$ cat src/rtl/decode.sv
// RV32I decode stage: splits fields, builds the immediate and flags illegal opcodes behind
// a registered output with a one-entry skid buffer. DECODE_PERF_CNT_EN adds transfer counters.
module decode #(
    parameter int unsigned AWIDTH = 32,
    parameter int unsigned DWIDTH = 32
) (
    input  logic              clk,
    input  logic              rst,
    input  logic              valid_i,
    output logic              ready_o,
    input  logic [AWIDTH-1:0] pc_i,
    input  logic [DWIDTH-1:0] insn_i,
    output logic              valid_o,
    input  logic              ready_i,
    output logic [AWIDTH-1:0] pc_o,
    output logic [DWIDTH-1:0] insn_o,
    output logic [6:0]        opcode_o,
    output logic [4:0]        rd_o,
    output logic [2:0]        funct3_o,
    output logic [4:0]        rs1_o,
    output logic [4:0]        rs2_o,
    output logic [6:0]        funct7_o,
    output logic [DWIDTH-1:0] imm_o,
    output logic              illegal_o
`ifdef DECODE_PERF_CNT_EN
    ,
    output logic [31:0]       decoded_cnt_o,
    output logic [31:0]       illegal_cnt_o
`endif
);

    localparam logic [6:0] OP_LOAD   = 7'b0000011;
    localparam logic [6:0] OP_IMM    = 7'b0010011;
    localparam logic [6:0] OP_JALR   = 7'b1100111;
    localparam logic [6:0] OP_SYSTEM = 7'b1110011;
    localparam logic [6:0] OP_STORE  = 7'b0100011;
    localparam logic [6:0] OP_BRANCH = 7'b1100011;
    localparam logic [6:0] OP_LUI    = 7'b0110111;
    localparam logic [6:0] OP_AUIPC  = 7'b0010111;
    localparam logic [6:0] OP_JAL    = 7'b1101111;
    localparam logic [6:0] OP_REG    = 7'b0110011;

    typedef struct packed {
        logic [AWIDTH-1:0] pc;
        logic [DWIDTH-1:0] insn;
        logic [DWIDTH-1:0] imm;
        logic              illegal;
    } bundle_t;

    // Encoding chosen so bit 0 is OUT valid and bit 1 is SKID valid.
    typedef enum logic [1:0] {
        EMPTY = 2'b00,
        ONE   = 2'b01,
        FULL  = 2'b11
    } state_t;

    state_t  state, state_nxt;
    bundle_t dec, out_q, skid_q;
    logic    accept, load_out, out_from_skid, load_skid;

    assign valid_o = state[0];
    assign ready_o = ~state[1];
    assign accept  = valid_i & ready_o;

    // Combinational decode of the incoming word; all listed opcodes end in 2'b11.
    always_comb begin
        dec         = '0;
        dec.pc      = pc_i;
        dec.insn    = insn_i;
        dec.imm     = '0;
        dec.illegal = 1'b0;
        case (insn_i[6:0])
            OP_LOAD, OP_IMM, OP_JALR, OP_SYSTEM:
                dec.imm = {{20{insn_i[31]}}, insn_i[31:20]};
            OP_STORE:
                dec.imm = {{20{insn_i[31]}}, insn_i[31:25], insn_i[11:7]};
            OP_BRANCH:
                dec.imm = {{19{insn_i[31]}}, insn_i[31], insn_i[7], insn_i[30:25],
                           insn_i[11:8], 1'b0};
            OP_LUI, OP_AUIPC:
                dec.imm = {insn_i[31:12], 12'b0};
            OP_JAL:
                dec.imm = {{11{insn_i[31]}}, insn_i[31], insn_i[19:12], insn_i[20],
                           insn_i[30:21], 1'b0};
            OP_REG:
                dec.imm = '0;
            default:
                dec.illegal = 1'b1;
        endcase
    end

    // State register
    always_ff @(posedge clk or posedge rst) begin
        if (rst) state <= EMPTY;
        else     state <= state_nxt;
    end

    // Next-state logic
    always_comb begin
        state_nxt = state;
        case (state)
            EMPTY: if (accept) state_nxt = ONE;
            ONE: begin
                if (accept && !ready_i)      state_nxt = FULL;
                else if (!accept && ready_i) state_nxt = EMPTY;
            end
            FULL:    if (ready_i) state_nxt = ONE;
            default: state_nxt = EMPTY;
        endcase
    end

    // Datapath load controls
    always_comb begin
        load_out      = 1'b0;
        out_from_skid = 1'b0;
        load_skid     = 1'b0;
        case (state)
            EMPTY: load_out = accept;
            ONE: begin
                load_out  = accept & ready_i;
                load_skid = accept & ~ready_i;
            end
            FULL: begin
                load_out      = ready_i;
                out_from_skid = ready_i;
            end
            default: ;
        endcase
    end

    always_ff @(posedge clk or posedge rst) begin
        if (rst) begin
            out_q  <= '0;
            skid_q <= '0;
        end else begin
            if (load_out)  out_q  <= out_from_skid ? skid_q : dec;
            if (load_skid) skid_q <= dec;
        end
    end

    assign pc_o      = out_q.pc;
    assign insn_o    = out_q.insn;
    assign imm_o     = out_q.imm;
    assign illegal_o = out_q.illegal;
    assign opcode_o  = out_q.insn[6:0];
    assign rd_o      = out_q.insn[11:7];
    assign funct3_o  = out_q.insn[14:12];
    assign rs1_o     = out_q.insn[19:15];
    assign rs2_o     = out_q.insn[24:20];
    assign funct7_o  = out_q.insn[31:25];

`ifdef DECODE_PERF_CNT_EN
    // Counters advance on output transfers and wrap naturally.
    always_ff @(posedge clk or posedge rst) begin
        if (rst) begin
            decoded_cnt_o <= '0;
            illegal_cnt_o <= '0;
        end else if (valid_o && ready_i) begin
            decoded_cnt_o <= decoded_cnt_o + 32'd1;
            if (out_q.illegal) illegal_cnt_o <= illegal_cnt_o + 32'd1;
        end
    end
`endif

endmodule

$ cat config.mk
export PLATFORM = ihp-sg13g2
export DESIGN_NAME = decode
export DESIGN_NICKNAME = d
export VERILOG_FILES = /design/src/rtl/decode.sv
export SDC_FILE = /design/constraint.sdc
export NUM_CORES = 1
export LEC_CHECK = 0
export ABC_CLOCK_PERIOD_IN_PS = 5000
export BUFFER_PORTS_ARGS = -buffer_cell sg13g2_buf_2
export CAP_MARGIN = 10
export CORE_MARGIN = 22
export CORE_UTILIZATION = 55
export CTS_CLUSTER_DIAMETER = 60
export DETAILED_ROUTE_END_ITERATION = 12
export PLACE_DENSITY = 0.82
export SYNTH_ARGS = -nofsm -noshare
export SYNTH_HDL_FRONTEND = slang
export SYNTH_SLANG_ARGS = --single-unit
$ cat constraint.sdc
create_clock -name clk -period 5 [get_ports clk]
set_input_delay 0.5 -clock clk [delete_from_list [all_inputs] [get_ports clk]]
set_output_delay 0.5 -clock clk [all_outputs]
set_load 0.05 [all_outputs]
==> results.md, run 1 <==
- The root buffer selected by CTS is buf_8.
- The kind of cell adding the most delay to the critical path is buffers and inverters.
- STA classifies the critical path startpoint as an input port.
- The number of DRC markers after the initial detailed-route iteration is 334.
- For this run, the slowest stage of the critical path takes 0.40 ns.
- Buffers inserted during clock tree synthesis total 49.
- The total number of yosys warnings is 1.
- VDD sags by at most 0.0120 V.
- The library cells used most frequently in the layout, excluding fill and tap cells, are nand2_1, buf_2, dfrbpq_1.
- The path class of the tightest hold or removal check is reg -> reg.
- The post-synthesis instance total is 818.
- The flip-flop and latch area is 0.00960 mm2.
- The count of final max-slew check failures was 0.
- Clock latency on the worst-skew pair, taken at its later pin, is 0.37 ns.
- After legalization and detailed placement, the total HPWL measured 25600 um.
- The smallest clock period supported by the final layout is computed as 1.76 ns.
- The design received a total of 0 well taps at floorplan.
- The number of antenna-violating nets in the routed design is 0.
- The number of max-fanout violations in the final report is 1.
- The number of buffers on the longest clock path is 3.
- The number of global-route vias before repair was 7043.
- The die outline area is 0.0453 mm2.
- Before antenna repair, the detailed router went through 4 iterations.
- The run finished, with violations left.
- Data on the critical path arrives at its endpoint at 2.02 ns.
- Across the routed clock network, the largest skew measured is 0.00848 ns.
- The number of buffers inserted by post-CTS setup repair is 0.
- The standby leakage power is 726 nW.
- The final reports fail on max-fanout violations.
- The netlist uses 29 different library cells.
- The number of remaining DRC errors is 0.
- The worst max-slew margin expressed relative to the limit is 83.0%.
- Timing analysis after detailed placement gives a worst setup slack of 2.87 ns.
- The overall power of the completed layout is 0.00483 W.
- The initial core utilization is 56.0%.
- The area of the multi-input gates is 0.00508 mm2.
- Setup repair after global routing left no endpoint under its margin.
- The synthesized cell area is 0.0157 mm2.
- The H-tree depth reported by CTS is 5.
- The number of buffers and inverters on the critical path is 4.
- The origin of the critical flop-to-flop path is state[0].
- For this run, the post-layout net count is 1141.
- The worst endpoint required time is 5.25 ns.
- The final number of hold-violating endpoints was 0.
- The final wirelength is 32700 um.
- The final clock period utilization by the worst path is 35.3%.
- At the end of routability-driven placement, the weighted congestion stood at 0.552.
- Entering global routing, the biggest net connects 17 pins.
- In this run the register-to-register setup slack is 3.27 ns.
- The per-instance average area after synthesis is 19.2 um2.
- Port buffering added 198 buffers.
- In this run the horizontal extent of the chip is 213 um.
- The worst setup path is captured at a flop.
- The total overflow left after global routing is 0.
- The total clock sinks is 196.
- For the final routed database, the setup TNS stands at 0 ns.
- Power spread over the standard cell area amounts to 257 mW/mm2.
- The detailed-routed wire length on Metal3 is 14300 um.
- The CTS tree is built.
- The transition time at the pin with the least slew margin is 0.427 ns.
- After synthesis the netlist holds a flip-flop and latch count of 196.
- The global router's overall resource usage is 9.43%.
- The most common library cell in the layout ignoring fill and taps is nand2_1.
- The share of layout cells above drive strength 1 is 23.9%.
- The worst flop-to-flop path endpoint is pc_o[22].
- The wire length on Metal4 is 799 um.
- The worst path meets setup with 3.24 ns of slack.
- Setup violations remaining at the end of the flow were counted as 0.
- Of all nets on the critical path, the largest fanout is 8.
- For this design, the CTS-stage hold fixing added 0 buffers.
- The clock input transition at the sequential cells of the worst setup and hold paths is 0.03 ns.
- The number of antenna repair diodes is 0.
- Tracing the worst setup path back leads to its startpoint at valid_i.
- In this run the number of cells on the critical path is 7.
- The critical path class is in -> reg.
- The number of gates resized after CTS was 0.
- Row generation in the floorplan step produced 44 rows.
- The die is 213 um tall.
- The detailed router put a total of 17600 um of wire on Metal2.
- The number of nets handed over by synthesis was 886.
- After detailed routing, the number of vias per cell comes to 6.37.
- Pin placement for this block handled 199 I/O pins.
- Dividing the detail-routed wire length by the instance count gives 30.4 um.
- The area of the core region is 0.0280 mm2.
- The total vias in the final route is 6851.
- The filler cells instantiated in the layout total 1270.
- The cell repeated most along the worst path is buf_1.
- Compared with the post-synthesis result, the final layout area differs by 19.9%.
- The worst register-to-register path has a depth of 9.
- The sequential cell area fraction in the yosys report is 61.3%.
- The max-cap check violation count is 0.
- The first-pass GRT wire length is 49300 um.
- The critical path ends at skid_q[85].
- Walking the worst path, the cells encountered are buf_2, nor2b_2, nor2b_1, buf_1, buf_1, buf_1, mux2_1.
- The main flop type after synthesis is dfrbpq_1.
- The initial antenna violation count is 0.
- The timing-limited maximum frequency is 0.567 GHz.
- The slowest stage of the critical path is the nor2b_1 cell.
synth_stat cells (2+ instances only):
cell type  number  area [um2]
nand2_1       208        1510
dfrbpq_1      196        9600
a22oi_1       103        1120
nand3_1        61         553
buf_1          57         414
mux2_1         57        1030
o21ai_1        27         245
buf_2          19         172
inv_1          14        76.2
a21oi_1        12         109
buf_4          10         145
and2_1          6        54.4
buf_8           6         142
nand4_1         6        65.3
nor2_1          6        43.5
a21o_1          5        63.5
nand2b_1        4        36.3
nor2_2          3        32.7
nor2b_1         3        27.2
a21oi_2         2        29.0
and3_1          2        25.4
nand2b_2        2        29.0
nor2b_2         2        25.4
nor3_1          2        18.1
state kept, by name (all words and copies together) (netlist names):
register	flops
skid_q	97
imm_o	32
insn_o	32
state	2
pc_o	32
illegal_o	1
tightest hold or removal path, cell delays in order (launching register included):
cell and delay, ns:
dfrbpq_1 0.17, nand2_1 0.03, nand2_1 0.04
cell families (layout without fill, tap and decap cells):
group	Yosys count	after routing	synth area share (%)
compound gates	149	149	9.98
xor+xnor	2	2	0.185
buf+inv	107	364	6.34
flops	196	196	61.3
mux	58	58	6.72
simple gates	306	306	15.5
layer usage:
metal   share of wire, %  GRT usage (%)
Metal3                44           14.9
Metal5              0.11              0
Metal4               2.4          0.138
Metal2                54           23.7
worst min path at each step:
stage,end,startpoint,cells past startpoint
after global placement,skid_q[63],skid_q[63],2
after floorplan,skid_q[35],skid_q[35],2
final,pc_o[19],pc_o[19],2
after detailed placement,skid_q[61],skid_q[61],2
after CTS,pc_o[1],pc_o[1],2
after global routing,skid_q[93],pc_i[28],2
area by class of cell:
class	count	area share [%]
clock buffer	49	8.00
clock inverter	4	0.116
inverter	14	0.405
timing repair buffer	297	13.4
sequential	196	51.1
multi-input combinational	515	27.0
power breakdown:
group	total [W]	internal [W]	switching [W]
Sequential	0.00261	0.00250	0.000109
Combinational	0.000798	0.000253	0.000545
Clock	0.00142	0.000951	0.000470
Total	0.00483	0.00370	0.00112
metrics by stage:
stage / cell area, um2 / util [%] / std cells / hold WS (ns)
6_report: 18800 / 67.1 / 1075 / 0.284
4_1_cts: 18800 / 67.1 / 1075 / 0.285
3_5_place_dp: 17300 / 61.7 / 1022 / 0.277
5_1_grt: 18800 / 67.1 / 1075 / 0.295
3_3_place_gp: 17300 / 61.7 / 1022 / 0.274
2_1_floorplan: 15700 / - / 818 / 0.263
No activity file was read; power rests on OpenSTA's default activity.
==> inputs of run 2 (changes only) <==
- ABC_CLOCK_PERIOD_IN_PS: 5000 -> 1600
- CORE_UTILIZATION: 55 -> 49
- PLACE_DENSITY: 0.82 -> 0.78
- clock period: 5 -> 1.6 ns (I/O delays scaled with it)
==> run 2 against run 1 <==
Effect of this change: the run still ends with max-fanout violations unresolved; register-to-register slack got worse by 3.2 ns; setup slack worse by 3.1 ns; global-route usage decreased by 0.091 points; clock-buffer cell count did not move; cell count is 6.4% higher; clock skew grew 0.0030 ns; wire length is 6.4% higher; non-clock buffer count rose by 69; critical endpoint is now imm_o[19]; largest power group unchanged.
==> results.md, run 2 (same netlist as run 1, synthesis figures left out) <==
- The placed instance count is 1041 (+1.9%).
- The number of max-fanout violations in the final report is 1 (unchanged).
- The worst endpoint required time is 1.85 ns (-3.40 ns).
- The final wirelength is 34800 um (+6.4%).
- The number of global-route vias before repair is 7418 (+5.3%).
- The total clock sinks is 196 (unchanged).
- The most common library cell in the layout ignoring fill and taps is buf_2.
- The height of the die is 223 um (+4.7%).
- Setup repair after global routing left no endpoint under its margin.
- The category of the worst setup path capture point is a flop.
- The number of buffers on the longest clock path came to 3 (unchanged).
- The flow ran to the end, but the final reports show violations.
- The worst endpoint data arrival time is 1.75 ns (-0.27 ns).
- The worst max-slew margin expressed relative to the limit is 83.3% (+0.32 points).
- The tree is rooted in a buf_8.
- The pre-CTS worst setup slack is 0.120 ns (-2.75 ns).
- The sum of routed wire segments on Metal2 was 18700 um (+6.1%).
- The number of top-level pins was 199 (unchanged).
- Derived from the worst setup path, the maximum achievable clock frequency is 0.667 GHz.
- Counting flops per register, the top entry is skid_q.
- The power per standard cell area was 767 mW/mm2 (+200%).
- The wire length on Metal4 is 850 um (+6.4%).
- TritonCTS built the clock tree.
- The H-tree depth reported by CTS came to 5 (unchanged).
- The first-pass GRT wire length came to 52700 um (+6.9%).
- The number of DRC markers after the initial detailed-route iteration is 367 (+9.9%).
- The HPWL after detailed placement was 26400 um (+3.3%).
- The least setup slack across all paths after layout was 0.101 ns (-3.13 ns).
- The area of the core region is 0.0317 mm2 (+13%).
- The number of gates given a new drive strength after cts is 0 (unchanged).
- The total of endpoints with negative setup slack in the final report was 0 (unchanged).
- The detailed-routed wire length on Metal3 came to 15300 um (+7.1%).
- The total iterations of the first detailed-routing run is 4 (unchanged).
- The share of layout cells above drive strength 1 is 24.0% (+0.13 points).
- The initial core utilization is 49.4% (-6.5 points).
- The number of flip-flops in the largest register is 97 (unchanged).
- The final number of hold-violating endpoints is 0 (unchanged).
- The number of inserted filler cells in the final layout is 1490 (+17%).
- The number of standard-cell rows in the floorplan is 47 (+6.8%).
- The clock period could shrink to 1.50 ns.
- The library cells used most frequently in the layout, excluding fill and tap cells, are buf_2, nand2_1, dfrbpq_1.
- The hold slack was 0.0215 ns (-0.263 ns).
- The initial antenna violation count is 0 (unchanged).
- The number of remaining DRC errors was 0 (unchanged).
- The count of final max-slew check failures is 0 (unchanged).
- The residual overflow from global routing is 0 (unchanged).
- The final standard cell count with taps included and fillers excluded is 1144 (+6.4%).
- The clock input transition at the sequential cells of the worst setup and hold paths is 0.03 ns (about the same).
- The number of buffer cells added on primary ports is 198 (unchanged).
- The flip-flop and latch area was 0.00960 mm2 (unchanged).
- The tap cell count was 0 (unchanged).
- The number of buffers created by CTS came to 49 (unchanged).
- The setup path with the least slack is of type in -> reg.
- The worst setup path is launched from an input port.
- The number of antenna-violating nets in the routed design is 0 (unchanged).
- The startpoint identified for the worst register-to-register timing path is state[0].
- The worst setup skew after layout is 0.0114 ns (+0.00295 ns).
- The pin count of the biggest net entering global routing is 17 (unchanged).
- The layout net count is 1210 (+6.0%).
- The die outline area is 0.0497 mm2 (+9.7%).
- The maximum fanout encountered on the critical timing path came to 8 (unchanged).
- The total vias in the final route came to 7067 (+3.2%).
- The transition time at the pin with the least slew margin came to 0.419 ns (-0.00813 ns).
- The number of antenna repair diodes is 0 (unchanged).
- The insertion delay to the later sink of the worst-skew pair is 0.37 ns (about the same).
- The standby leakage power came to 915 nW (+26%).
- The area of the multi-input gates was 0.00508 mm2 (unchanged).
- The global router's overall resource usage is 9.34% (-0.091 points).
- The max-cap check violation count is 0 (unchanged).
- The worst path uses 93.7% of the clock period.
- The mean routed wirelength per cell is 30.4 um (about the same).
- The placer's final routability congestion estimate is 0.538 (-2.5%).
- The via density per instance is 6.18 (-3.1%).
- The startpoint of the worst setup timing path is valid_i.
- The worst hold path belongs to the class in -> reg.
- The critical hold path startpoint is insn_i[26].
- The final sum of negative setup slack is 0 ns (unchanged).
- The die extent in x is 223 um (+4.7%).
- The maximum VDD drop was 0.0131 V (+8.9%).
- From synthesis to final layout, the design area changed by 26.6%.
- The final reports fail on max-fanout violations.
run 2: cell types whose count changed in the layout (fill, tap and decap cells not counted):
| cell | delta |
|---|---|
| inv_1 | -1 |
| buf_8 | +4 |
| dlygate4sd3_1 | +50 |
| buf_1 | +2 |
| buf_2 | +13 |
| inv_4 | +1 |
run 2: timing repair:
action,in CTS,in global routing
endpoints found under the hold margin,82,1
setup buffers,0,0
hold buffers,49,1
run 2: report_power, final:
part / switching (W) / internal, W
Sequential: 0.000346 / 0.00781
Clock: 0.00148 / 0.00297
Combinational: 0.00173 / 0.000879
run 2: cell type report:
class | count | area share [%]
clock buffer | 49 | 7.58
sequential | 196 | 48.4
clock inverter | 4 | 0.110
inverter | 14 | 0.411
timing repair buffer | 366 | 17.9
multi-input combinational | 515 | 25.6
run 2: critical path: stages:
cell and delay [ns]:
dlygate4sd3_1 0.37, buf_2 0.08, nor2b_2 0.10, and2_1 0.17, nor2_1 0.25, buf_1 0.23, buf_1 0.21, a22oi_1 0.12
nand3_1 0.06
run 2: metal layers:
metal	share of wire [%]	vias up	GRT usage (%)
Metal5	0	-	0
Metal1	-	3623	-
Metal2	54	3280	23.5
Metal3	44	164	14.6
Metal4	2.4	0	0.172
run 2: worst paths after layout:
kind,cells past startpoint,endpoint,slack (ns)
worst min register to register,2,skid_q[61],0.28
worst max register to register,7,imm_o[19],0.12
worst min-delay path,3,imm_o[26],0.02
worst max-delay path,9,imm_o[19],0.10
min in group asynchronous,3,skid_q[79],0.11
max in group asynchronous,5,skid_q[95],0.95
run 2: stage by stage:
step                      util, %  cell area, um2  total power [W]
after floorplan                 -           15700          0.00994
after global placement       55.2           17500           0.0107
after detailed placement     55.2           17500           0.0107
after CTS                    62.5           19800           0.0153
after global routing         62.6           19900           0.0157
final                        62.6           19900           0.0152
==> inputs of run 3 (changes only) <==
- GPL_TIMING_DRIVEN: default -> 0
==> run 3 against run 2 <==
Effect of this change: the flow still finishes with violations (max-fanout violations); clock skew decreased by 0.0069 ns; cell count increased by 5.1%; global-route usage increased by 1.3 points; power increased by 1.5%; critical path depth increased by 1; sequential share of layout area decreased by 1.5 points; clock-buffer cell count unchanged; setup slack got worse by 0.019 ns; via count increased by 6.7%; wire length increased by 14%; sequential power about the same; clock power increased by 1%; critical path type unchanged; largest cell class unchanged; highest routed layer unchanged.
==> results.md, run 3 (same netlist as run 1, synthesis figures left out) <==
- The first-pass GRT wire length is 58700 um (+11%).
- The final critical path time including I/O delays and setup is 1.52 ns (+0.0192 ns).
- The placed instance count is 1096 (+5.3%).
- In this run the critical register-to-register path is captured at insn_o[5].
- The largest stage delay on the critical path was 0.39 ns (+0.02 ns).
- The register with the most flip-flops in the final layout is skid_q.
- The worst max-slew margin expressed relative to the limit is 86.3% (+3.0 points).
- The worst setup skew after layout was 0.00456 ns (-0.00687 ns).
- The worst-case register-to-register setup slack is 0.11 ns (about the same).
- The placer's final routability congestion estimate is 0.535 (-0.71%).
- The initial core utilization is 49.4% (unchanged).
- The share of layout cells above drive strength 1 is 25.1% (+1.1 points).
- The worst endpoint data arrival time was 1.76 ns (about the same).
- The standby leakage power came to 872 nW (-4.7%).
- The H-tree depth reported by CTS is 5 (unchanged).
- The number of DRC markers after the initial detailed-route iteration is 449 (+22%).
- The number of gates on the worst path with buffers counted is 10 (+1).
- The maximum fanout encountered on the critical timing path is 8 (unchanged).
- The number of antenna-violating nets in the routed design is 0 (unchanged).
- The slowest stage of the critical path belongs to the cell dlygate4sd3_1.
- The number of remaining DRC errors came to 0 (unchanged).
- The startpoint of the worst setup timing path is insn_i[3].
- The die outline area is 0.0497 mm2 (unchanged).
- The number of flip-flops in the largest register is 97 (unchanged).
- The number of global-route vias before repair is 7764 (+4.7%).
- The worst hold path begins at insn_i[26].
- The area growth from synthesis to layout is 30.6%.
- The transition time at the pin with the least slew margin came to 0.343 ns (-0.0762 ns).
- The proportion of power drawn by combinational gates came to 18.1% (+1.0 points).
- The number of standard-cell rows in the floorplan is 47 (unchanged).
- The pin count of the biggest net entering global routing is 17 (unchanged).
- The number of buffer cells added on primary ports was 194 (-2.0%).
- The fraction of the core area covered by cells at the end of the flow came to 64.6% (+2.0 points).
- The maximum VDD drop came to 0.0203 V (+54%).
- In the layout the commonest cells are buf_2, nand2_1, dfrbpq_1.
- The worst endpoint required time is 1.84 ns (about the same).
- The share of total power consumed by net switching is 23.8% (+0.46 points).
- The number of antenna repair diodes is 0 (unchanged).
- The initial antenna violation count is 0 (unchanged).
- The residual overflow from global routing is 0 (unchanged).
- The root buffer selected by CTS is buf_8.
- The net switching power figure came to 0.00367 W (+3.5%).
- The part of the total power dissipated in the clock network is 29.1% (about the same).
- The number of buffers and inverters on the critical path is 5 (+1).
- The area of the core region came to 0.0317 mm2 (unchanged).
- The number of top-level pins was 199 (unchanged).
- The flow ran to the end, but the final reports show violations.
- The count of final max-slew check failures is 0 (unchanged).
- The final reports fail on max-fanout violations.
- On the critical path the largest part of the delay comes from buffers and inverters.
- The final number of hold-violating endpoints is 0 (unchanged).
- The layout net count is 1268 (+4.8%).
- The timing-limited maximum frequency came to 0.659 GHz (-1.3%).
- The total clock sinks is 196 (unchanged).
- TritonCTS built the clock tree.
- The power per standard cell area is 754 mW/mm2 (-1.6%).
- The final clock period utilization by the worst path was 94.9% (+1.2 points).
- The total of endpoints with negative setup slack in the final report is 0 (unchanged).
- The worst min-delay path class is in -> reg.
- The final standard cell count with taps included and fillers excluded is 1202 (+5.1%).
- The global router's overall resource usage is 10.6% (+1.3 points).
- The HPWL after detailed placement came to 30400 um (+15%).
- The total vias in the final route is 7542 (+6.7%).
- The max-cap check violation count is 0 (unchanged).
- The tap cell count was 0 (unchanged).
- The total iterations of the first detailed-routing run is 4 (unchanged).
- The via density per instance is 6.27 (+1.6%).
- The clock input transition at the sequential cells of the worst setup and hold paths came to 0.03 ns (about the same).
- The height of the die came to 223 um (unchanged).
- The capturing instance or port of the critical path is imm_o[27].
- The number of max-fanout violations in the final report came to 1 (unchanged).
- The worst register-to-register path begins at state[0].
- The final wirelength came to 39900 um (+14%).
- The internal power summed over all cells is 0.0118 W (+0.87%).
- Setup repair after global routing left no endpoint under its margin.
- The number of buffers created by CTS was 49 (unchanged).
- The number of inserted filler cells in the final layout is 1516 (+1.7%).
- The number of buffers on the longest clock path is 3 (unchanged).
- The mean routed wirelength per cell is 33.2 um (+8.9%).
- The signal on the critical path passes through dlygate4sd3_1, buf_16, nor2_2, buf_1, o21ai_1, nand3_1, nand4_1, buf_4, buf_1, nand3_1.
- STA classifies the critical path endpoint as a flop.
- The share of total power in sequential cells is 52.8% (-0.8 points).
- The worst-case reg-to-reg path depth is 11 (+4).
- The critical path class is in -> reg.
- The insertion delay to the later sink of the worst-skew pair is 0.37 ns (about the same).
- The library cell used most frequently in the layout, excluding fill and tap cells, is buf_2.
- The die extent in x is 223 um (unchanged).
- STA classifies the critical path startpoint as an input port.
run 3: changes by cell type in the layout (fill, tap and decap cells not counted):
cell / before / now
buf_4: 0 / 11
buf_8: 37 / 40
dlygate4sd3_1: 50 / 52
buf_2: 211 / 223
buf_16: 16 / 17
buf_1: 101 / 130
run 3: stage by stage:
step	setup TNS, ns	worst slack, ns	power, W	instance area [um2]	hold slack, ns
2_1_floorplan	0	0.372	0.00994	15700	0.260
3_5_place_dp	-5.74	-0.277	0.0109	18100	0.277
4_1_cts	0	0.00190	0.0154	20400	0.00109
6_report	0	0.0820	0.0154	20500	0.0229
5_1_grt	0	0.00835	0.0159	20500	0.00128
3_3_place_gp	-13.46	-0.161	0.0108	17400	0.272
run 3: tightest hold or removal path, cell delays in order:
cell     delay [ns]
buf_2          0.09
nand2_1        0.04
nand3_1        0.06
run 3: what timing repair did:
action                                 in CTS  in global routing
setup buffers                               0                  1
endpoints found under the hold margin     101                  2
hold buffers                               50                  2
resized for setup                           2                 13
setup endpoints to repair                  26                 41
run 3: power by group through the flow:
stage	logic [W]	registers, W	clock network, W
2_1_floorplan	0.00114	0.00880	0
3_3_place_gp	0.00258	0.00818	0
3_5_place_dp	0.00271	0.00819	0
4_1_cts	0.00279	0.00814	0.00451
5_1_grt	0.00298	0.00821	0.00471
6_report	0.00279	0.00815	0.00450
run 3: final cells by class:
class | instances | area, um2 | share of cell area, %
sequential | 196 | 9600 | 46.9
buffer | 93 | 927 | 4.53
inverter | 14 | 81.6 | 0.399
multi-input combinational | 515 | 5080 | 24.8
clock buffer | 49 | 1500 | 7.34
clock inverter | 4 | 21.8 | 0.106
timing repair buffer | 331 | 3260 | 15.9
run 3: worst min path at each step:
stage | to | slack (ns) | cells past startpoint
floorplan | state[1] | 0.26 | 2
global placement | skid_q[60] | 0.27 | 2
detailed placement | pc_o[15] | 0.28 | 2
CTS | imm_o[27] | 0.001 | 3
global route | skid_q[5] | 0.001 | 2
finish | imm_o[26] | 0.02 | 3
run 3: routing by layer:
layer	part of all wire [%]	track usage, %	up-vias	routed length [um]
Metal5	0	0	-	0
Metal1	-	-	3738	-
Metal3	45	16.9	212	18000
Metal2	51	26.2	3592	20500
Metal4	3.6	0.370	0	1430
